The PDK used here is IHP SG13G2 with a modified .lib file: the timing, capacitance and power values were changed, while the .lef, .gds and wire RC files are unchanged. All results below are for the modified .lib, and differ from what the original PDK gives.

===== src/rtl/carrd_issue_queue_if.sv =====
// carrd_issue_queue_if: push channel from the scalar base processor into the
// vector issue queue (instruction plus its two scalar operands, valid/ready).
// master = base processor side, slave = issue queue side.
interface carrd_issue_queue_if;
   logic [31:0] instr_in;     // vector instruction
   logic [31:0] xreg1_in;     // rs1 value captured with the instruction
   logic [31:0] xreg2_in;     // rs2 value captured with the instruction
   logic        instr_valid;  // upstream has an instruction
   logic        instr_ready;  // queue can accept (not full)

   modport master (
      output instr_in, xreg1_in, xreg2_in, instr_valid,
      input  instr_ready
   );

   modport slave (
      input  instr_in, xreg1_in, xreg2_in, instr_valid,
      output instr_ready
   );
endinterface


===== src/rtl/carrd_issue_queue.sv =====
// carrd_issue_queue: FIFO of {xreg2, xreg1, instr} between the base processor and
// the vector coprocessor. One instruction at a time is held on op_instr_base /
// xreg_out1 / xreg_out2 until it completes, then an all-zero bubble cycle follows.
// Ports: clk, nrst (async active-low); up (push channel, slave modport);
//   op_instr_base/xreg_out1/xreg_out2 (held issue outputs, 0 when idle);
//   done_in (OR of coprocessor done flags); busy; count (FIFO occupancy);
//   err (sticky watchdog abort, only when ISSUE_TIMEOUT_EN is defined).
// Optional feature macro: ISSUE_TIMEOUT_EN (8-bit EXEC watchdog plus err port).
module carrd_issue_queue #(
   parameter int DEPTH = 4
) (
   input  logic                   clk,
   input  logic                   nrst,
   carrd_issue_queue_if.slave     up,
   output logic [31:0]            op_instr_base,
   output logic [31:0]            xreg_out1,
   output logic [31:0]            xreg_out2,
   input  logic                   done_in,
   output logic                   busy,
   output logic [$clog2(DEPTH):0] count
`ifdef ISSUE_TIMEOUT_EN
   ,
   output logic                   err
`endif
);

   localparam int AW = $clog2(DEPTH);

   typedef enum logic {IDLE, EXEC} state_t;

   state_t      state;
   state_t      state_nxt;
   logic [AW:0] wr_ptr;
   logic [AW:0] rd_ptr;
   logic [95:0] mem [DEPTH];
   logic        full;
   logic        empty;
   logic        push;
   logic        pop;
   logic        finish;
   logic        is_cfg;
   logic        complete;

   // Pointers carry one extra wrap bit: equal means empty, differing only in
   // the wrap bit means full.
   assign empty          = (wr_ptr == rd_ptr);
   assign full           = (wr_ptr[AW] != rd_ptr[AW]) &&
                           (wr_ptr[AW-1:0] == rd_ptr[AW-1:0]);
   assign up.instr_ready = !full;
   assign push           = up.instr_valid && !full;
   assign count          = wr_ptr - rd_ptr;
   assign busy           = (state == EXEC) || !empty;

   // vset{i}vl{i} has no functional-unit done flag; it retires on its first
   // EXEC cycle.
   assign is_cfg = (op_instr_base[6:0] == 7'b1010111) &&
                   (op_instr_base[14:12] == 3'b111);

`ifdef ISSUE_TIMEOUT_EN
   logic [7:0] wd_cnt;
   logic       timeout;

   // The counter is 0 in the first EXEC cycle, so sampling 254 marks the
   // 255th EXEC cycle; leaving on that edge bounds EXEC to 255 cycles.
   assign timeout  = (wd_cnt == 8'd254);
   assign complete = is_cfg || done_in || timeout;
`else
   assign complete = is_cfg || done_in;
`endif

   always_ff @(posedge clk or negedge nrst) begin
      if (!nrst) begin
         state <= IDLE;
      end else begin
         state <= state_nxt;
      end
   end

   // IDLE always lasts at least one cycle after EXEC, which gives the
   // all-zero bubble between instructions.
   always_comb begin
      state_nxt = state;
      pop       = 1'b0;
      finish    = 1'b0;
      if (state == IDLE) begin
         if (!empty) begin
            pop       = 1'b1;
            state_nxt = EXEC;
         end
      end else begin
         if (complete) begin
            finish    = 1'b1;
            state_nxt = IDLE;
         end
      end
   end

   // Storage needs no reset: reset clears the pointers, so no stale entry is
   // ever visible.
   always_ff @(posedge clk) begin
      if (push) begin
         mem[wr_ptr[AW-1:0]] <= {up.xreg2_in, up.xreg1_in, up.instr_in};
      end
   end

   always_ff @(posedge clk or negedge nrst) begin
      if (!nrst) begin
         wr_ptr <= '0;
         rd_ptr <= '0;
      end else begin
         if (push) wr_ptr <= wr_ptr + 1'b1;
         if (pop)  rd_ptr <= rd_ptr + 1'b1;
      end
   end

   always_ff @(posedge clk or negedge nrst) begin
      if (!nrst) begin
         op_instr_base <= '0;
         xreg_out1     <= '0;
         xreg_out2     <= '0;
      end else if (pop) begin
         {xreg_out2, xreg_out1, op_instr_base} <= mem[rd_ptr[AW-1:0]];
      end else if (finish) begin
         op_instr_base <= '0;
         xreg_out1     <= '0;
         xreg_out2     <= '0;
      end
   end

`ifdef ISSUE_TIMEOUT_EN
   always_ff @(posedge clk or negedge nrst) begin
      if (!nrst) begin
         wd_cnt <= '0;
         err    <= 1'b0;
      end else begin
         if (pop) begin
            wd_cnt <= '0;
         end else if (state == EXEC) begin
            wd_cnt <= wd_cnt + 8'd1;
         end
         // Only a genuine abort is flagged; a done on the same edge wins.
         if ((state == EXEC) && timeout && !is_cfg && !done_in) begin
            err <= 1'b1;
         end
      end
   end
`endif

endmodule


===== src/flat_wrapper.sv =====
// flat-port wrapper written by rule: the top's interface ports become plain ports
module carrd_issue_queue_flat 
#(
   parameter int DEPTH = 4
)
  (clk, nrst, op_instr_base, xreg_out1, xreg_out2, done_in, busy, count, up_instr_in, up_xreg1_in, up_xreg2_in, up_instr_valid, up_instr_ready);
  carrd_issue_queue_if up_i ();
  input  logic clk;
  input  logic nrst;
  output logic [31:0] op_instr_base;
  output logic [31:0] xreg_out1;
  output logic [31:0] xreg_out2;
  input  logic done_in;
  output logic busy;
  output logic [$clog2(DEPTH):0] count;
  input wire logic [$bits(up_i.instr_in)-1:0] up_instr_in;
  input wire logic [$bits(up_i.xreg1_in)-1:0] up_xreg1_in;
  input wire logic [$bits(up_i.xreg2_in)-1:0] up_xreg2_in;
  input wire logic [$bits(up_i.instr_valid)-1:0] up_instr_valid;
  output wire logic [$bits(up_i.instr_ready)-1:0] up_instr_ready;
  assign up_i.instr_in = up_instr_in;
  assign up_i.xreg1_in = up_xreg1_in;
  assign up_i.xreg2_in = up_xreg2_in;
  assign up_i.instr_valid = up_instr_valid;
  assign up_instr_ready = up_i.instr_ready;
  carrd_issue_queue #(.DEPTH(DEPTH)) u_core (.clk(clk), .nrst(nrst), .up(up_i), .op_instr_base(op_instr_base), .xreg_out1(xreg_out1), .xreg_out2(xreg_out2), .done_in(done_in), .busy(busy), .count(count));
endmodule

===== config.mk =====
export PLATFORM = ihp-sg13g2
export DESIGN_NAME = carrd_issue_queue_flat
export DESIGN_NICKNAME = d
export VERILOG_FILES = /design/src/rtl/carrd_issue_queue_if.sv /design/src/rtl/carrd_issue_queue.sv /design/src/flat_wrapper.sv
export SDC_FILE = /design/constraint.sdc
export NUM_CORES = 1
export LEC_CHECK = 0
export ABC_AREA = 1
export BUFFER_PORTS_ARGS = -buffer_cell sg13g2_buf_1
export CORE_AREA = 20 20 418 421
export DETAILED_ROUTE_END_ITERATION = 12
export DIE_AREA = 0 0 438 441
export GPL_TIMING_DRIVEN = 0
export HOLD_SLACK_MARGIN = 0.08
export LIB_FILES = /design/modified/sg13g2_stdcell_typ_1p20V_25C.lib
export SLEW_MARGIN = 20
export SYNTH_ARGS = -nofsm -noshare
export SYNTH_HDL_FRONTEND = slang
export SYNTH_SLANG_ARGS = --single-unit

===== constraint.sdc =====
create_clock -name clk -period 1 [get_ports clk]
set_clock_uncertainty 0.05 [all_clocks]
set_input_delay 0.05 -clock clk [delete_from_list [all_inputs] [get_ports clk]]
set_output_delay 0.05 -clock clk [all_outputs]
set_load 0.01 [all_outputs]

===== ihp-sg13g2_excerpts/config.mk =====
# Some lines of ihp-sg13g2/config.mk
# A value set with ?= is a default, which the design's own settings replace.
export DONT_USE_CELLS += \
sg13g2_lgcp_1 \
sg13g2_sighold \
sg13g2_slgcp_1 \
sg13g2_dfrbp_2
export IO_PLACER_V ?= Metal2
export IO_PLACER_H ?= Metal3
export CORE_MARGIN ?= 17.5
export PLACE_DENSITY ?= 0.65
export MIN_ROUTING_LAYER    ?= Metal2
export MAX_ROUTING_LAYER    ?= Metal5

===== ihp-sg13g2_excerpts/tech.lef =====
# Some lines of ihp-sg13g2/lef/sg13g2_tech.lef
LAYER Metal2
  TYPE ROUTING ;
  DIRECTION VERTICAL ;
  PITCH 0.48 ;
  WIDTH 0.20 ;
END Metal2
LAYER Metal3
  TYPE ROUTING ;
  DIRECTION HORIZONTAL ;
  PITCH 0.42 ;
  WIDTH 0.20 ;
END Metal3
LAYER Metal4
  TYPE ROUTING ;
  DIRECTION VERTICAL ;
  PITCH 0.48 ;
  WIDTH 0.20 ;
END Metal4
LAYER Metal5
  TYPE ROUTING ;
  DIRECTION HORIZONTAL ;
  PITCH 0.42 ;
  WIDTH 0.20 ;
END Metal5
# Some lines of ihp-sg13g2/lef/sg13g2_stdcell.lef
SITE CoreSite
  CLASS CORE ;
  SIZE 0.48 BY 3.78 ;
END CoreSite

===== ihp-sg13g2_excerpts/setRC.tcl =====
# Some lines of ihp-sg13g2/setRC.tcl
# Resistance in kohm and capacitance in pF, per um of wire. Final timing uses extracted values instead.
set_layer_rc -layer Metal2 -resistance 2.53519E-03 -capacitance 1.69121E-04
set_layer_rc -layer Metal3 -resistance 1.54329E-03 -capacitance 1.82832E-04
set_layer_rc -layer Metal4 -resistance 6.31424E-04 -capacitance 1.66454E-04
set_layer_rc -layer Metal5 -resistance 6.84051E-04 -capacitance 8.57431E-05
set_wire_rc -signal -resistance 2.07259E-03 -capacitance 1.73072E-04
set_wire_rc -clock -resistance 2.48603E-03 -capacitance 1.44812E-04

===== ihp-sg13g2_excerpts/modified/cells.lib =====
/* Modified .lib (not the original IHP SG13G2 values) */
/* Excerpt of the modified library that the flow read. Cells: for some kinds of gate, the type with
   the most total area after synthesis of run 1. Some cells of the worst setup path after synthesis
   of run 1 are included. Delay tables are given for some arcs of that path, cut to the rows and
   columns near its slews and loads. Further tables are examples, with their first few index points
   only. Everything else is left out. */
/* /design/modified/sg13g2_stdcell_typ_1p20V_25C.lib (modified) */
library (sg13g2_stdcell_typ_1p20V_25C) {
  delay_model : table_lookup;
  capacitive_load_unit (1,pf);
  leakage_power_unit : "1pW";
  time_unit : "1ns";
  voltage_unit : "1V";
  nom_voltage : 1.2;
  power_lut_template (POWER_7x7ds1) {
    variable_1 : input_transition_time;
    variable_2 : total_output_net_capacitance;
  }
  lu_table_template (TIMING_DELAY_7x7ds1) {
    variable_1 : input_net_transition;
    variable_2 : total_output_net_capacitance;
  }
  power_lut_template (passive_POWER_7x1ds1) {
    variable_1 : input_transition_time;
  }
  cell (sg13g2_a21oi_1) {
    area : 9.072;
    cell_leakage_power : 68.6862;
    pin (Y) {
      direction : "output";
      function : "!((A1*A2)+B1)";
      timing () {
        related_pin : "A1";
        timing_sense : negative_unate;
        timing_type : combinational;
        cell_rise (TIMING_DELAY_7x7ds1) {
          index_1 ("0.0186, 0.0966, 0.174");
          index_2 ("0.001, 0.0234");
          values ( \
            "0.0445647, 0.169768", \
            "0.0690154, 0.200604", \
            "0.0823998, 0.226529" \
          );
        }
      }
    }
    pin (A1) {
      direction : "input";
      capacitance : 0.00313448;
      rise_capacitance : 0.00310536;
      fall_capacitance : 0.0031636;
    }
    pin (A2) {
      direction : "input";
      capacitance : 0.00317147;
      rise_capacitance : 0.00321965;
      fall_capacitance : 0.00312329;
    }
    pin (B1) {
      direction : "input";
      capacitance : 0.00299342;
      rise_capacitance : 0.00306675;
      fall_capacitance : 0.0029201;
    }
  }
  cell (sg13g2_and2_1) {
    area : 9.072;
    cell_leakage_power : 75.6855;
    pin (X) {
      direction : "output";
      function : "(A*B)";
      timing () {
        related_pin : "A";
        timing_sense : positive_unate;
        timing_type : combinational;
        cell_rise (TIMING_DELAY_7x7ds1) {
          index_1 ("0.0186, 0.0966");
          index_2 ("0.001, 0.0234, 0.039");
          values ( \
            "0.0623196, 0.126977, 0.168058", \
            "0.092578, 0.15815, 0.19916" \
          );
        }
      }
    }
    pin (A) {
      direction : "input";
      capacitance : 0.00282224;
      rise_capacitance : 0.00282425;
      fall_capacitance : 0.00282022;
    }
    pin (B) {
      direction : "input";
      capacitance : 0.00281509;
      rise_capacitance : 0.00287434;
      fall_capacitance : 0.00275584;
    }
  }
  cell (sg13g2_buf_16) {
    area : 45.36;
    cell_leakage_power : 1136.02;
    pin (X) {
      direction : "output";
      function : "A";
      internal_power () {
        related_pin : "A";
        rise_power (POWER_7x7ds1) {
          index_1 ("0.0186, 0.0966, 0.174");
          index_2 ("0.001, 0.3744, 0.624");
          values ( \
            "0.0410186, 0.0456469, 0.0459554", \
            "0.0403736, 0.043586, 0.0446522", \
            "0.0410306, 0.042882, 0.0432011" \
          );
        }
      }
    }
    pin (A) {
      direction : "input";
      capacitance : 0.0144924;
      rise_capacitance : 0.0147354;
      fall_capacitance : 0.0142494;
    }
  }
  cell (sg13g2_buf_8) {
    area : 23.5872;
    pin (X) {
      direction : "output";
      function : "A";
      timing () {
        related_pin : "A";
        timing_sense : positive_unate;
        timing_type : combinational;
        cell_fall (TIMING_DELAY_7x7ds1) {
          index_1 ("0.0186, 0.0966");
          index_2 ("0.001, 0.1872, 0.312");
          values ( \
            "0.0712361, 0.1453, 0.185661", \
            "0.113224, 0.188655, 0.229084" \
          );
        }
      }
    }
    pin (A) {
      direction : "input";
      capacitance : 0.00728091;
      rise_capacitance : 0.00740252;
      fall_capacitance : 0.00715931;
    }
  }
  cell (sg13g2_dfrbpq_1) {
    area : 48.9888;
    cell_leakage_power : 270.573;
    pin (Q) {
      direction : "output";
      function : "IQ";
      timing () {
        related_pin : "CLK";
        timing_sense : non_unate;
        timing_type : rising_edge;
        cell_fall (TIMING_DELAY_7x7ds1) {
          index_1 ("0.0186, 0.0966");
          index_2 ("0.001, 0.0234, 0.039");
          values ( \
            "0.103371, 0.140109, 0.1633", \
            "0.128569, 0.165392, 0.188674" \
          );
        }
      }
    }
    pin (CLK) {
      direction : "input";
      capacitance : 0.00279738;
      rise_capacitance : 0.00299904;
      fall_capacitance : 0.0025621;
      internal_power () {
        rise_power (passive_POWER_7x1ds1) {
          index_1 ("0.0186, 0.0966, 0.174");
          values ( \
            "0.00718042, 0.00692933, 0.00694648" \
          );
        }
      }
    }
    pin (D) {
      direction : "input";
      capacitance : 0.00143382;
      rise_capacitance : 0.00142363;
      fall_capacitance : 0.00144402;
    }
    pin (RESET_B) {
      direction : "input";
      capacitance : 0.00513753;
      rise_capacitance : 0.00514756;
      fall_capacitance : 0.00512916;
    }
    ff (IQ,IQN) {
      clear : "RESET_B'";
      clocked_on : "CLK";
      next_state : "D";
    }
  }
  cell (sg13g2_inv_1) {
    area : 5.4432;
    cell_leakage_power : 49.1425;
    pin (Y) {
      direction : "output";
      function : "!(A)";
    }
    pin (A) {
      direction : "input";
      capacitance : 0.00332624;
      rise_capacitance : 0.00338627;
      fall_capacitance : 0.00326622;
    }
  }
  cell (sg13g2_inv_8) {
    area : 18.144;
    pin (Y) {
      direction : "output";
      function : "!(A)";
      timing () {
        related_pin : "A";
        timing_sense : negative_unate;
        timing_type : combinational;
        cell_rise (TIMING_DELAY_7x7ds1) {
          index_1 ("0.0186, 0.0966");
          index_2 ("0.001, 0.1872, 0.312");
          values ( \
            "0.0132287, 0.0685486, 0.103745", \
            "0.0243402, 0.102882, 0.139502" \
          );
        }
      }
    }
    pin (A) {
      direction : "input";
      capacitance : 0.0260428;
      rise_capacitance : 0.0265084;
      fall_capacitance : 0.0255772;
    }
  }
  cell (sg13g2_nand2_1) {
    area : 7.2576;
    cell_leakage_power : 54.4346;
    pin (Y) {
      direction : "output";
      function : "!(A*B)";
    }
    pin (A) {
      direction : "input";
      capacitance : 0.00317452;
      rise_capacitance : 0.0032204;
      fall_capacitance : 0.00312864;
    }
    pin (B) {
      direction : "input";
      capacitance : 0.00327593;
      rise_capacitance : 0.00340563;
      fall_capacitance : 0.00314622;
    }
  }
  cell (sg13g2_nand2_2) {
    area : 10.8864;
    pin (Y) {
      direction : "output";
      function : "!(A*B)";
      timing () {
        related_pin : "B";
        timing_sense : negative_unate;
        timing_type : combinational;
        cell_fall (TIMING_DELAY_7x7ds1) {
          index_1 ("0.0186, 0.0966");
          index_2 ("0.001, 0.0468");
          values ( \
            "0.0372292, 0.147835", \
            "0.0636646, 0.18887" \
          );
        }
      }
    }
    pin (A) {
      direction : "input";
      capacitance : 0.00615078;
      rise_capacitance : 0.00625264;
      fall_capacitance : 0.00604893;
    }
    pin (B) {
      direction : "input";
      capacitance : 0.00628444;
      rise_capacitance : 0.00654754;
      fall_capacitance : 0.00602135;
    }
  }
  cell (sg13g2_nor2_1) {
    area : 7.2576;
    cell_leakage_power : 48.9249;
    pin (Y) {
      direction : "output";
      function : "!(A+B)";
      internal_power () {
        related_pin : "B";
        rise_power (POWER_7x7ds1) {
          index_1 ("0.0186, 0.0966, 0.174");
          index_2 ("0.001, 0.0234");
          values ( \
            "0.0015888, 0.00188597", \
            "0.00152947, 0.00170581", \
            "0.00163907, 0.00169008" \
          );
        }
      }
    }
    pin (A) {
      direction : "input";
      capacitance : 0.00364882;
      rise_capacitance : 0.00361462;
      fall_capacitance : 0.00368302;
    }
    pin (B) {
      direction : "input";
      capacitance : 0.00350287;
      rise_capacitance : 0.00359132;
      fall_capacitance : 0.00341441;
    }
  }
  cell (sg13g2_nor2_2) {
    area : 10.8864;
    pin (Y) {
      direction : "output";
      function : "!(A+B)";
      timing () {
        related_pin : "B";
        timing_sense : negative_unate;
        timing_type : combinational;
        cell_rise (TIMING_DELAY_7x7ds1) {
          index_1 ("0.0186, 0.0966");
          index_2 ("0.001, 0.0234, 0.039, 0.0648");
          values ( \
            "0.021432, 0.0685289, 0.100033, 0.151635", \
            "0.0355936, 0.091937, 0.124148, 0.176112" \
          );
        }
      }
    }
    pin (A) {
      direction : "input";
      capacitance : 0.00696398;
      rise_capacitance : 0.00690912;
      fall_capacitance : 0.00701885;
    }
    pin (B) {
      direction : "input";
      capacitance : 0.00672518;
      rise_capacitance : 0.00690134;
      fall_capacitance : 0.00654901;
    }
  }
  cell (sg13g2_o21ai_1) {
    area : 9.072;
    cell_leakage_power : 117.775;
    pin (Y) {
      direction : "output";
      function : "!((A1+A2)*B1)";
      timing () {
        related_pin : "A1";
        timing_sense : negative_unate;
        timing_type : combinational;
        cell_rise (TIMING_DELAY_7x7ds1) {
          index_1 ("0.0186, 0.0966");
          index_2 ("0.001, 0.0234, 0.039");
          values ( \
            "0.0655047, 0.219154, 0.324364", \
            "0.0934413, 0.250911, 0.356399" \
          );
        }
      }
    }
    pin (A1) {
      direction : "input";
      capacitance : 0.00343898;
      rise_capacitance : 0.00353346;
      fall_capacitance : 0.0033445;
    }
    pin (A2) {
      direction : "input";
      capacitance : 0.00340741;
      rise_capacitance : 0.00359809;
      fall_capacitance : 0.00321673;
    }
    pin (B1) {
      direction : "input";
      capacitance : 0.00327382;
      rise_capacitance : 0.00336561;
      fall_capacitance : 0.00318203;
    }
  }
  cell (sg13g2_or2_1) {
    area : 9.072;
    cell_leakage_power : 70.0859;
    pin (X) {
      direction : "output";
      function : "(A+B)";
      timing () {
        related_pin : "A";
        timing_sense : positive_unate;
        timing_type : combinational;
        cell_rise (TIMING_DELAY_7x7ds1) {
          index_1 ("0.0186, 0.0966");
          index_2 ("0.001, 0.0234, 0.039");
          values ( \
            "0.035511, 0.0770748, 0.104438", \
            "0.0589242, 0.100818, 0.128214" \
          );
        }
      }
    }
    pin (A) {
      direction : "input";
      capacitance : 0.0021725;
      rise_capacitance : 0.00216418;
      fall_capacitance : 0.00218081;
    }
    pin (B) {
      direction : "input";
      capacitance : 0.00202147;
      rise_capacitance : 0.00206708;
      fall_capacitance : 0.00197584;
    }
  }
  cell (sg13g2_tiehi) {
    area : 7.2576;
    cell_leakage_power : 29.033;
    pin (L_HI) {
      direction : "output";
      function : "1";
    }
  }
  cell (sg13g2_xnor2_1) {
    area : 14.5152;
    cell_leakage_power : 97.3835;
    pin (Y) {
      direction : "output";
      function : "!(A^B)";
      timing () {
        related_pin : "A";
        timing_sense : non_unate;
        timing_type : combinational;
        cell_rise (TIMING_DELAY_7x7ds1) {
          index_1 ("0.0186, 0.0966");
          index_2 ("0.001, 0.0234");
          values ( \
            "0.0565719, 0.193872", \
            "0.0852153, 0.227326" \
          );
        }
      }
    }
    pin (A) {
      direction : "input";
      capacitance : 0.00590288;
      rise_capacitance : 0.00593773;
      fall_capacitance : 0.00586803;
    }
    pin (B) {
      direction : "input";
      capacitance : 0.00534273;
      rise_capacitance : 0.00536509;
      fall_capacitance : 0.00532036;
    }
  }
}

Results with the modified .lib:
# ---- Yosys cells after proc, flatten, opt, wreduce, memory -nomap -nowiden
# Memories as Yosys holds them, arrays and structs flattened.
# Index checks and enable logic that the tools add are counted.
dict set report word_totals {
  regBits 103
  latch_bits 0
  mem_bits_rw 384
  mem_bits_ro 0
  input_bits 100
  output_inout_bits 101
  n_memories 1
}
dict set report op_classes {
  add_sub_neg 3
  mul 0
  div_mod_pow 0
  n_lt_le_gt_ge 0
  eq_ne 5
  shifts 0
  mux 12
  bitwise 0
  reduce_logical 8
}
# name depth width rd rd_ports_with_merged_regs write_ports line_no
set memory_table {}
lappend memory_table {u_core.mem 4 96 1 0 1 carrd_issue_queue.sv:35} ;# logic [95:0] mem [DEPTH];
# operator count
set op_table {}
lappend op_table {{$mux 32} 4}
lappend op_table {{$mux 1} 8}
lappend op_table {{$eq 7x7->1 const B} 1}
lappend op_table {{$add 3x1->3 const B} 2}
lappend op_table {{$eq 3x3->1} 1}
lappend op_table {{$eq 3x3->1 const B} 1}
lappend op_table {{$logic_and 1x1->1} 3}
lappend op_table {{$sub 3x3->3} 1}
lappend op_table {{$eq 2x2->1} 1}
lappend op_table {{$logic_not 1->1} 2}
lappend op_table {{$logic_or 1x1->1} 2}
lappend op_table {{$reduce_bool 2->1} 1}
lappend op_table {{$ne 1x1->1} 1}

# ---- Depth between registers and ports, before layout
# Gate-level depths: netlist of run 1.
dict set report logic_depth {
  word_depth 7
  ltp_mapped 13
}

# ---- Worst setup path after synthesis of run 1
# No wires, ideal clock.
dict set report synth_timing {
  path_kind {flip-flop to flip-flop}
  start {register u_core.wr_ptr[1]}
  end {memory u_core.mem[2][55]}
  setup_ns 0.077
  t_arrival_ns 0.879
  t_required_ns 0.873
  setup_slack_ns -0.006
  stages_incl_launch_ff 14
  path_buffers 4
  synth_period_minus_slack_ns 1.006
  path_cell_list {dfrbpq_1 -> buf_8 -> inv_8 -> nor2_2 -> nor2_2 -> nand2_2 -> nor2_2 -> nor3_2 -> buf_16 -> inv_8 -> buf_16 -> buf_16 -> nor2_2 -> nor2_2}
}
dict set report synth_via {
  elab_chain_cells 6
}
# element line_no
set synth_lines {}
lappend synth_lines {{start: declaration} carrd_issue_queue.sv:33} ;# logic [AW:0] wr_ptr;
lappend synth_lines {{start signal: assignment} carrd_issue_queue.sv:111} ;# if (push) wr_ptr <= wr_ptr + 1'b1;
lappend synth_lines {{$eq 2x2->1} carrd_issue_queue.sv:48} ;# (wr_ptr[AW-1:0] == rd_ptr[AW-1:0]);
lappend synth_lines {{$logic_and 1x1->1} carrd_issue_queue.sv:47} ;# assign full = (wr_ptr[AW] != rd_ptr[AW]) &&
lappend synth_lines {{$logic_not 1->1} carrd_issue_queue.sv:50} ;# assign push = up.instr_valid && !full;
lappend synth_lines {{$logic_and 1x1->1} carrd_issue_queue.sv:50}
lappend synth_lines {{$mux 1} carrd_issue_queue.sv:101} ;# if (push) begin
lappend synth_lines {{$mux 1 (implied by the code)} carrd_issue_queue.sv:102} ;# mem[wr_ptr[AW-1:0]] <= {up.xreg2_in, up.xreg1_in, up.instr_in};
lappend synth_lines {{end: declaration} carrd_issue_queue.sv:35}
# Several ways; a longest one is shown, not always the timed one.

# ---- Worst setup path in the final report of run 1
dict set report layout_timing {
  start {register u_core.rd_ptr[0]}
  end {memory u_core.mem[3][34]}
}
dict set report layout_via {
  elab_chain_cells 6
}
# element line_no
set layout_lines {}
lappend layout_lines {{start: declaration} carrd_issue_queue.sv:34} ;# logic [AW:0] rd_ptr;
lappend layout_lines {{start signal: assignment} carrd_issue_queue.sv:112} ;# if (pop) rd_ptr <= rd_ptr + 1'b1;
lappend layout_lines {{$eq 2x2->1} carrd_issue_queue.sv:48}
lappend layout_lines {{$logic_and 1x1->1} carrd_issue_queue.sv:47}
lappend layout_lines {{$logic_not 1->1} carrd_issue_queue.sv:50}
lappend layout_lines {{$logic_and 1x1->1} carrd_issue_queue.sv:50}
lappend layout_lines {{$mux 1} carrd_issue_queue.sv:101}
lappend layout_lines {{$mux 1 (implied by the code)} carrd_issue_queue.sv:102}
# No other way between the ends.

# ---- The excerpt's cells in the synthesized netlist of run 1
# lib_cell count area_um2
set synth_cell_usage {}
lappend synth_cell_usage {dfrbpq_1 487 23857.5}
lappend synth_cell_usage {nor2_1 1090 7910.8}
lappend synth_cell_usage {nor2_2 364 3962.6}
lappend synth_cell_usage {buf_16 44 1995.8}
lappend synth_cell_usage {nand2_1 267 1937.8}
lappend synth_cell_usage {buf_8 48 1132.2}
lappend synth_cell_usage {inv_1 111 604.2}
lappend synth_cell_usage {o21ai_1 14 127.0}
lappend synth_cell_usage {xnor2_1 6 87.1}
lappend synth_cell_usage {inv_8 2 36.3}
lappend synth_cell_usage {a21oi_1 3 27.2}
lappend synth_cell_usage {nand2_2 1 10.9}
lappend synth_cell_usage {and2_1 1 9.1}
lappend synth_cell_usage {or2_1 1 9.1}
lappend synth_cell_usage {tiehi 1 7.3}
lappend synth_cell_usage {{types not in the excerpt (8)} 601 5563.0}
lappend synth_cell_usage {{all cells} 3041 47277.8}

# ---- Cell delays on the worst setup path before layout of run 1
# No wires, ideal clock.
dict set report synth_path_start {
  path_kind {flip-flop to flip-flop}
  launch_clock_arrival_ns 0.0000
}
# lib_cell arc edges input_slew_ns fanout load_cap_pF arc_delay_ns t_out_ns
set synth_path_arcs {}
lappend synth_path_arcs {dfrbpq_1 {CLK to Q} {rise to fall} 0.0000 1 0.0072 0.1075 0.1075}
lappend synth_path_arcs {buf_8 {A to X} {fall to fall} 0.0215 4 0.0361 0.0868 0.1942}
lappend synth_path_arcs {inv_8 {A to Y} {fall to rise} 0.0328 4 0.0173 0.0205 0.2147}
lappend synth_path_arcs {nor2_2 {B to Y} {rise to fall} 0.0155 2 0.0099 0.0206 0.2353}
lappend synth_path_arcs {nor2_2 {A to Y} {fall to rise} 0.0192 4 0.0184 0.0632 0.2984}
lappend synth_path_arcs {nand2_2 {B to Y} {rise to fall} 0.0643 2 0.0130 0.0840 0.3825}
lappend synth_path_arcs {nor2_2 {B to Y} {fall to rise} 0.0613 6 0.0345 0.1041 0.4866}
lappend synth_path_arcs {nor3_2 {C to Y} {rise to fall} 0.1106 1 0.0142 0.0478 0.5344}
lappend synth_path_arcs {buf_16 {A to X} {fall to fall} 0.0367 7 0.0549 0.0919 0.6263}
lappend synth_path_arcs {inv_8 {A to Y} {fall to rise} 0.0302 6 0.0518 0.0309 0.6572}
lappend synth_path_arcs {buf_16 {A to X} {rise to rise} 0.0288 10 0.0805 0.0866 0.7438}
lappend synth_path_arcs {buf_16 {A to X} {rise to rise} 0.0386 10 0.0690 0.0895 0.8333}
lappend synth_path_arcs {nor2_2 {B to Y} {rise to fall} 0.0360 1 0.0066 0.0221 0.8554}
lappend synth_path_arcs {nor2_2 {B to Y} {fall to rise} 0.0244 1 0.0014 0.0234 0.8787}
dict set report synth_capture {
  t_arrival_ns 0.8787
  t_required_ns 0.8731
  setup_slack_ns -0.0057
}

Results with the modified .lib:
==> impl_metrics.json, run 1 <==
{
  "status": "finished with violations",
  "violations": "negative hold slack, max-fanout violations, negative setup slack",
  "whs_ns": -0.09051,
  "regArea_um2": 23870,
  "finalCriticalPeriod_ns": 1.486,
  "ir_drop_uv": 16830,
  "grt_setup_unrepaired": "true",
  "ctsHtreeMaxLevel": 4,
  "place_ws_ns": -1.105,
  "dp.cells": 3697,
  "fanout_violations": 1,
  "crit_path_frequent_cell": "buf_16",
  "power-per-cell-area_nw_per_um2": 1211,
  "final_cell_mix": "nor2_1 (962), nor2_2 (492), dfrbpq_1 (482)",
  "ys_types": 23,
  "tritoncts": "built",
  "slowest_stage": "nor2_2",
  "yosysTopAreaCell": "dfrbpq_1",
  "syn_area_um2": 47280,
  "p_switching_mw": 31.87,
  "detail_route.wirelength_um": 121100,
  "overflow": 0,
  "fmax_mhz": 673.0,
  "die_x_um": 438,
  "path_class": "register to register",
  "drive_above_1_share_pct": 28.57,
  "crit_path_max_incr_delay_ns": 0.13,
  "start_util_pct": 29.97,
  "cts_made_buffers": 78,
  "synth_top_area_share_pct": 50.46,
  "avgRoutedWirePerCell_um": 29.96,
  "cts_root_buf": "buf_16",
  "syn2layout_area_growth_pct": 42.42,
  "p_leak_nw": 3387,
  "fin_ws_ns": -0.4860,
  "comb_power_share_pct": 49.0,
  "path_clk_slew_ns": 0.03,
  "grt_pass1_vias": 21444,
  "antennaDiodeCount": 0,
  "cp_max_fo": 8,
  "fillers": 9265,
  "io_buffers": 104,
  "globalplace.congestion": 0.4873,
  "die-area_um2": 193200,
  "cp.required_ns": 1.27,
  "arrival_ns": 1.75,
  "placementRows": 105,
  "multi_input_area_um2": 18980,
  "cp-start-kind": "register",
  "final_common_cell": "nor2_1",
  "syn_avg_cell_area_um2": 15.55,
  "drt_first_pass_iters": 5,
  "finalSetupTns_ns": -149.95,
  "crit_chain": "buf_8 > inv_2 > nor2_2 > nor2_2 > nand2_2 > nor2_2 > nor3_2 > buf_16 > buf_16 > buf_16 > buf_16 > buf_16 > buf_16 > buf_1 > nor2_1 > nor2_1",
  "hold_path_class": "input port to register",
  "worstMarginPinSlew_ns": 0.4033,
  "antenna_found_initial": 1,
  "grt_max_degree": 17,
  "ys_ff_latch": 487,
  "final_hold_viol_count": 1,
  "syn_inst": 3041,
  "slew_headroom_pct": 83.92,
  "ioPinCount": 201,
  "drv_cap": 0,
  "taps": 0,
  "viasPerCell": 5.160,
  "clockBufferDepth": 3,
  "endpoint_kind": "register",
  "final-setup-viol-count": 527,
  "final_max_slew_viol_count": 0,
  "p_int_mw": 49.65,
  "synth_area_leaders": "dfrbpq_1 (50%), nor2_1 (17%), nor2_2 (8.4%)",
  "instances_no_fill": 4042,
  "core_area_um2": 157700,
  "fin_crit_sh_pct": 148.6,
  "nets": 4140,
  "fp.dieH_um": 441,
  "ys_seq_area_share_pct": 50.46,
  "r2r_slack_ns": -0.49,
  "drt-initial-drc-count": 938,
  "grt_first_pass_wirelength_um": 169300,
  "dp_hpwl_um": 87560,
  "final_core_util_pct": 42.68,
  "cts_sinks": 487,
  "gr-usage-all-layers_pct": 7.829,
  "seqPwrFrac_pct": 35.6,
  "num_vias": 20856,
  "drc": 0,
  "cts_hold_buf": 97,
  "ant_nets": 0,
  "switching_share_pct": 39.09,
  "insertion_delay_ns": 0.39,
  "clock_power_share_pct": 15.5,
  "ys_warn_count": 1
}
registers in the layout, summed over array words and instances (netlist names):
| name | cells |
|---|---|
| u_core.wr_ptr | 3 |
| u_core.xreg_out1 | 32 |
| u_core.rd_ptr | 3 |
| u_core.xreg_out2 | 32 |
| u_core.state | 1 |
| u_core.mem | 384 |
| u_core.op_instr_base | 32 |
metrics by stage:
| step | power, mW | instance area (um^2) |
|---|---|---|
| finish | 81.53 | 67330 |
| global route | 86.85 | 67330 |
| CTS | 78.47 | 64630 |
| detailed placement | 58.33 | 52040 |
| global placement | 56.33 | 50810 |
| floorplan | 48.14 | 50060 |
Yosys cell counts, drive strengths merged:
| cell | n |
|---|---|
| nor2 | 1454 |
| dfrbpq | 487 |
| nor2b | 334 |
| nand2 | 268 |
| buf | 262 |
| inv | 121 |
| nor3 | 89 |
| o21ai | 14 |
| xnor2 | 6 |
| a21oi | 3 |
| and2 | 1 |
| or2 | 1 |
| tiehi | 1 |
layout make-up:
class                      count  area share (%)
clock buffer                  82           5.478
sequential                   487           35.45
tie                          384           4.139
buffer                       239           8.106
timing repair buffer         559           17.38
multi-input combinational   2170           28.19
inverter                     121           1.261
path summary, 6_finish.rpt:
kind                                   start                    to  depth (start not counted)
max                         u_core.rd_ptr[0]     u_core.mem[3][34]                         16
min in group asynchronous               nrst  u_core.xreg_out2[10]                          2
min reg2reg                u_core.mem[2][75]     u_core.mem[2][75]                          2
max reg2reg                 u_core.rd_ptr[0]     u_core.mem[3][34]                         16
min                                  done_in          u_core.state                          5
max in group asynchronous               nrst  u_core.xreg_out2[13]                          5
worst max-delay path, delay by kind of cell, from the launching register on:
kind	cells	cell delay, ns
DFF	1	0.12
and+or+nand+nor	7	0.47
buffers and inverters	9	0.79
logic make-up after synthesis:
kind of cell / after synthesis / share of synthesized area [%]
AO/OA/AOI/OAI: 17 / 0.3262
XOR/XNOR: 6 / 0.1842
buffers and inverters: 383 / 11.54
flip-flops: 487 / 50.46
other: 1 / 0.01535
AND/OR/NAND/NOR: 2147 / 37.47
per-layer routing:
| metal | wire length, um | GRT usage [%] | up-vias |
|---|---|---|---|
| Metal2 | 65100 | 18.65 | 9361 |
| Metal3 | 52840 | 13.03 | 406 |
| Metal5 | 108 | 0 | - |
| Metal1 | - | - | 11077 |
| Metal4 | 3061 | 0.1135 | 12 |
what timing repair did:
action / in CTS / in global routing
endpoints found under the hold margin: 388 / 10
setup buffers: 93 / 105
gates resized for setup: 802 / 368
pin swaps: 51 / 81
gates cloned: 0 / 0
setup endpoints to repair: 527 / 534
power by group through the flow:
stage / combinational [mW] / sequential (mW) / clock (mW)
global placement: 27.7 / 28.6 / 0
detailed placement: 29.5 / 28.8 / 0
global route: 43.8 / 29.6 / 13.4
floorplan: 19.8 / 28.4 / 0
finish: 39.9 / 29.0 / 12.6
CTS: 37.0 / 28.8 / 12.7
No activity file was read; power rests on OpenSTA's default activity.
==> inputs of run 2 (changes only) <==
--- a/config.mk
+++ b/config.mk
@@ -13,6 +13,8 @@
 export GPL_TIMING_DRIVEN = 0
 export HOLD_SLACK_MARGIN = 0.08
 export LIB_FILES = /design/modified/sg13g2_stdcell_typ_1p20V_25C.lib
+export SETUP_SLACK_MARGIN = 0.15
+export SKIP_LAST_GASP = 1
 export SLEW_MARGIN = 20
 export SYNTH_ARGS = -nofsm -noshare
 export SYNTH_HDL_FRONTEND = slang
Results with the modified .lib:
==> impl_metrics.json, run 2 (same netlist as run 1, synthesis figures left out) <==
{
  "hold_path_class": "input port to register",
  "fin_crit_sh_pct": 141.1,
  "cts_made_buffers": 78,
  "grt_first_pass_wirelength_um": 169600,
  "dp_hpwl_um": 88300,
  "arrival_ns": 1.66,
  "violations": "max-fanout violations, negative setup slack",
  "cp-start-kind": "register",
  "fp.dieH_um": 441,
  "ant_nets": 0,
  "fillers": 9220,
  "drt-initial-drc-count": 849,
  "crit_path_max_incr_delay_ns": 0.12,
  "ioPinCount": 201,
  "cp_max_fo": 8,
  "final_hold_viol_count": 0,
  "final_common_cell": "nor2_1",
  "crit_path_frequent_cell": "buf_16",
  "multi_input_area_um2": 19040,
  "reg2reg_from": "u_core.wr_ptr[1]",
  "nets": 4153,
  "core_area_um2": 157700,
  "cts_sinks": 487,
  "die_x_um": 438,
  "power-per-cell-area_nw_per_um2": 1201,
  "crit_chain": "buf_8 > inv_8 > nor2_2 > nor2_2 > buf_1 > inv_2 > nor3_2 > nor2_2 > buf_8 > buf_16 > buf_16 > buf_16 > buf_16 > buf_16 > nand2_1 > nor2b_1 > inv_1",
  "fmax_mhz": 708.5,
  "endpoint_kind": "register",
  "slowest_stage": "dfrbpq_1",
  "slew_headroom_pct": 85.34,
  "num_vias": 20908,
  "grt_pass1_vias": 21256,
  "syn2layout_area_growth_pct": 43.85,
  "total_power_mw": 81.67,
  "p_leak_nw": 3380,
  "path_clk_slew_ns": 0.03,
  "final_cell_mix": "nor2_1 (926), nor2_2 (528), dfrbpq_1 (487)",
  "detail_route.wirelength_um": 122800,
  "design_area_um2": 68010,
  "final-setup-viol-count": 507,
  "dp.cells": 3697,
  "regArea_um2": 23860,
  "drive_above_1_share_pct": 29.49,
  "status": "finished with violations",
  "cp.required_ns": 1.25,
  "ir_drop_uv": 33990,
  "post_dp_cell_area_um2": 52660,
  "r2r_slack_ns": -0.41,
  "finalCriticalPeriod_ns": 1.411,
  "place_ws_ns": -1.217,
  "fanout_violations": 1,
  "min_from": "done_in",
  "overflow": 0,
  "taps": 0,
  "ctsHtreeMaxLevel": 4,
  "drv_cap": 0,
  "clockBufferDepth": 3,
  "critPathLaunch": "u_core.wr_ptr[1]",
  "grt_setup_unrepaired": "true",
  "drc": 0,
  "antennaDiodeCount": 0,
  "largest_reg_flops": 384,
  "instances_no_fill": 4055,
  "io_buffers": 104,
  "tritoncts": "built",
  "antenna_found_initial": 2,
  "final_core_util_pct": 43.11,
  "gr-usage-all-layers_pct": 7.877,
  "drt_first_pass_iters": 5,
  "die-area_um2": 193200,
  "globalplace.congestion": 0.4856,
  "placementRows": 105,
  "grt_max_degree": 17,
  "avgRoutedWirePerCell_um": 30.29,
  "worstMarginPinSlew_ns": 0.3676,
  "path_class": "register to register",
  "cts_root_buf": "buf_16",
  "insertion_delay_ns": 0.38,
  "viasPerCell": 5.156,
  "fin_ws_ns": -0.4114,
  "start_util_pct": 29.97,
  "final_max_slew_viol_count": 0
}
run 2: through the flow:
step	hold WS [ns]	setup TNS, ns
detailed placement	0.1485	-324.81
CTS	-0.05763	-128.32
floorplan	0.06500	-0.7597
global placement	0.1472	-325.29
finish	0.001642	-142.52
global route	-0.02131	-203.38
run 2: report_power, final:
part / switching [mW] / total [mW] / internal [mW]
Clock: 5.95 / 12.6 / 6.60
Combinational: 22.3 / 40.2 / 17.8
Sequential: 3.59 / 28.9 / 25.3
Total: 31.9 / 81.7 / 49.8
run 2: final timing paths:
kind                                            end  cells after the start
max                        u_core.op_instr_base[26]                     17
min                                    u_core.state                      5
max reg2reg                u_core.op_instr_base[26]                     17
min reg2reg                       u_core.mem[3][62]                      2
max in group asynchronous      u_core.xreg_out2[18]                      4
min in group asynchronous  u_core.op_instr_base[23]                      3
run 2: cell type report:
type | count | area share [%]
sequential | 487 | 35.08
buffer | 262 | 8.991
tie | 384 | 4.098
clock buffer | 82 | 5.424
multi-input combinational | 2170 | 28.00
timing repair buffer | 549 | 17.19
inverter | 121 | 1.214
run 2: per-layer routing:
| layer | global-route usage, % | vias to the layer above | wire length (um) |
|---|---|---|---|
| Metal2 | 18.97 | 9361 | 65580 |
| Metal4 | 0.1520 | 2 | 3663 |
| Metal1 | - | 11100 | - |
| Metal3 | 12.92 | 445 | 53580 |
| Metal5 | 0 | - | 14 |
run 2: critical path, delay by kind of cell (launching register included):
family / cells / cell delay (ns)
flip-flops: 1 / 0.12
AND/OR/NAND/NOR: 6 / 0.32
buffers and inverters: 11 / 0.83
run 2: repair_timing:
item / CTS / global route
pin swaps: 32 / 48
hold endpoints to repair: 388 / 2
setup buffers: 91 / 87
gates resized for setup: 657 / 399
hold buffers: 97 / 1
endpoints found under the setup margin: 575 / 584
==> inputs of run 3 (changes only) <==
--- a/config.mk
+++ b/config.mk
@@ -8,6 +8,7 @@
 export ABC_AREA = 1
 export BUFFER_PORTS_ARGS = -buffer_cell sg13g2_buf_1
 export CORE_AREA = 20 20 418 421
+export CTS_BUF_LIST = sg13g2_buf_16
 export DETAILED_ROUTE_END_ITERATION = 12
 export DIE_AREA = 0 0 438 441
 export GPL_TIMING_DRIVEN = 0
==> constraint.sdc (replaced) <==
create_clock -name clk -period 1.5 [get_ports clk]
set_clock_uncertainty 0.05 [all_clocks]
set_input_delay 0.075 -clock clk [delete_from_list [all_inputs] [get_ports clk]]
set_output_delay 0.075 -clock clk [all_outputs]
set_load 0.01 [all_outputs]
Results with the modified .lib:
==> impl_metrics.json, run 3 (same netlist as run 1, synthesis figures left out) <==
{
  "status": "finished with violations",
  "violations": "max-fanout violations",
  "dp_hpwl_um": 87380,
  "antennaDiodeCount": 0,
  "syn2layout_area_growth_pct": 27.75,
  "grtUsagemetal3_pct": 12.80,
  "comb_power_share_pct": 43.9,
  "final_hold_viol_count": 0,
  "final_cell_mix": "nor2_1 (1,046), dfrbpq_1 (487), nor2_2 (408)",
  "fp.dieH_um": 441,
  "ioPinCount": 201,
  "r2r_slack_ns": 0.14,
  "drc": 0,
  "instances_no_fill": 3934,
  "gr-usage-all-layers_pct": 7.580,
  "clockBufferDepth": 3,
  "cts_sinks": 487,
  "grt_setup_unrepaired": "true",
  "dp.cells": 3696,
  "fin_crit_sh_pct": 90.49,
  "crit_chain": "buf_8 > buf_8 > buf_8 > buf_4 > buf_2 > buf_8 > o21ai_1 > nand2_1 > nor2b_1 > inv_1",
  "slowest_stage": "o21ai_1",
  "largest_reg_flops": 384,
  "critPathLaunch": "u_core.rd_ptr[1]",
  "final_max_slew_viol_count": 0,
  "grt_first_pass_wirelength_um": 164000,
  "insertion_delay_ns": 0.37,
  "drive_above_1_share_pct": 21.15,
  "drt_first_pass_iters": 4,
  "core_area_um2": 157700,
  "crit_path_max_incr_delay_ns": 0.20,
  "cp-start-kind": "register",
  "min_from": "u_core.mem[2][73]",
  "rr_endpoint": "u_core.xreg_out2[18]",
  "io_buffers": 104,
  "clock_power_share_pct": 17.0,
  "power-per-cell-area_nw_per_um2": 812.2,
  "switching_share_pct": 39.43,
  "cts_made_buffers": 78,
  "seqPwrFrac_pct": 39.0,
  "hold_depth": 2,
  "drv_cap": 0,
  "drt-initial-drc-count": 759,
  "avgRoutedWirePerCell_um": 28.82,
  "arrival_ns": 1.60,
  "slew_headroom_pct": 85.55,
  "nets": 4032,
  "worstHoldEndpoint": "u_core.mem[2][73]",
  "taps": 0,
  "crit_family": "buffers and inverters",
  "ant_nets": 0,
  "die_x_um": 438,
  "die-area_um2": 193200,
  "use_metal2_pct": 17.89,
  "grt.metal4_usage_pct": 0.05138,
  "detail_route.wirelength_um": 113400,
  "final-setup-viol-count": 0,
  "grt_max_degree": 17,
  "fanout_violations": 1,
  "path_class": "register to register",
  "crit_path_frequent_cell": "buf_8",
  "path_clk_slew_ns": 0.03,
  "reg2reg_from": "u_core.rd_ptr[1]",
  "placementRows": 105,
  "p_int_mw": 29.71,
  "num_vias": 19918,
  "whs_ns": 0.1455,
  "antenna_found_initial": 1,
  "total_power_mw": 49.06,
  "ctsHtreeMaxLevel": 4,
  "viasPerCell": 5.063,
  "grt_pass1_vias": 20966,
  "r2r_cells": 10,
  "start_util_pct": 29.97,
  "tritoncts": "built",
  "endpoint_kind": "register",
  "cp_max_fo": 8,
  "overflow": 0,
  "hold_path_class": "register to register",
  "globalplace.congestion": 0.4861,
  "crit_buf_inv": 7,
  "ir_drop_uv": 16340,
  "worstMarginPinSlew_ns": 0.3623,
  "fmax_mhz": 736.7,
  "final_core_util_pct": 38.29,
  "final_common_cell": "nor2_1",
  "p_switching_mw": 19.35,
  "cts_root_buf": "buf_16",
  "cp.required_ns": 1.74,
  "finalCriticalPeriod_ns": 1.357,
  "busiest_layer": "Metal2",
  "p_leak_nw": 3425
}
run 3: worst max-delay path by stage:
stage                           endpoint  slack, ns  depth (start not counted)
floorplan              u_core.mem[2][55]       0.49                         13
global placement     u_core.xreg_out2[5]      -2.15                          1
detailed placement     u_core.mem[2][63]      -0.62                         15
CTS                    u_core.mem[3][72]       0.11                         15
global route                    count[1]       0.07                          6
finish              u_core.xreg_out2[18]       0.14                         10
run 3: cell type report:
cell class | instances | area (um^2)
sequential | 487 | 23860
inverter | 121 | 803.8
multi-input combinational | 2170 | 18190
clock buffer | 81 | 3674
tie | 384 | 2787
timing repair buffer | 428 | 6164
clock inverter | 1 | 5.443
buffer | 262 | 4919
fill | 9911 | 97340
run 3: what timing repair did:
action                     in CTS  in global routing
setup buffers                  14                 44
pin swaps                      10                 32
resized for setup             222                198
hold buffers                   98                  0
setup endpoints to repair     282                367
hold endpoints to repair      388                  0
run 3: per-stage QoR:
| stage | setup slack (ns) | TNS (ns) | area [um^2] |
|---|---|---|---|
| floorplan | 0.4943 | 0 | 50060 |
| global placement | -2.150 | -209.80 | 50810 |
| detailed placement | -0.6224 | -86.47 | 52030 |
| CTS | 0.1064 | 0 | 58680 |
| global route | 0.07394 | 0 | 60400 |
| finish | 0.1427 | 0 | 60400 |
run 3: layer usage:
metal | up-vias | routed length [um]
Metal4 | 2 | 2017
Metal3 | 271 | 51070
Metal2 | 8806 | 60240
Metal5 | - | 40
Metal1 | 10839 | -
run 3: tightest hold or removal path, delay by kind of cell (launching register included):
| kind | cells | cell delay, ns |
|---|---|---|
| flops | 1 | 0.12 |
| simple gates | 2 | 0.06 |
run 3: power groups by stage:
stage / logic (mW) / registers, mW / clock network [mW]
floorplan: 13.2 / 18.9 / 0
global placement: 18.5 / 19.1 / 0
detailed placement: 19.7 / 19.2 / 0
CTS: 20.8 / 19.1 / 8.45
global route: 24.2 / 19.5 / 8.96
finish: 21.6 / 19.1 / 8.36
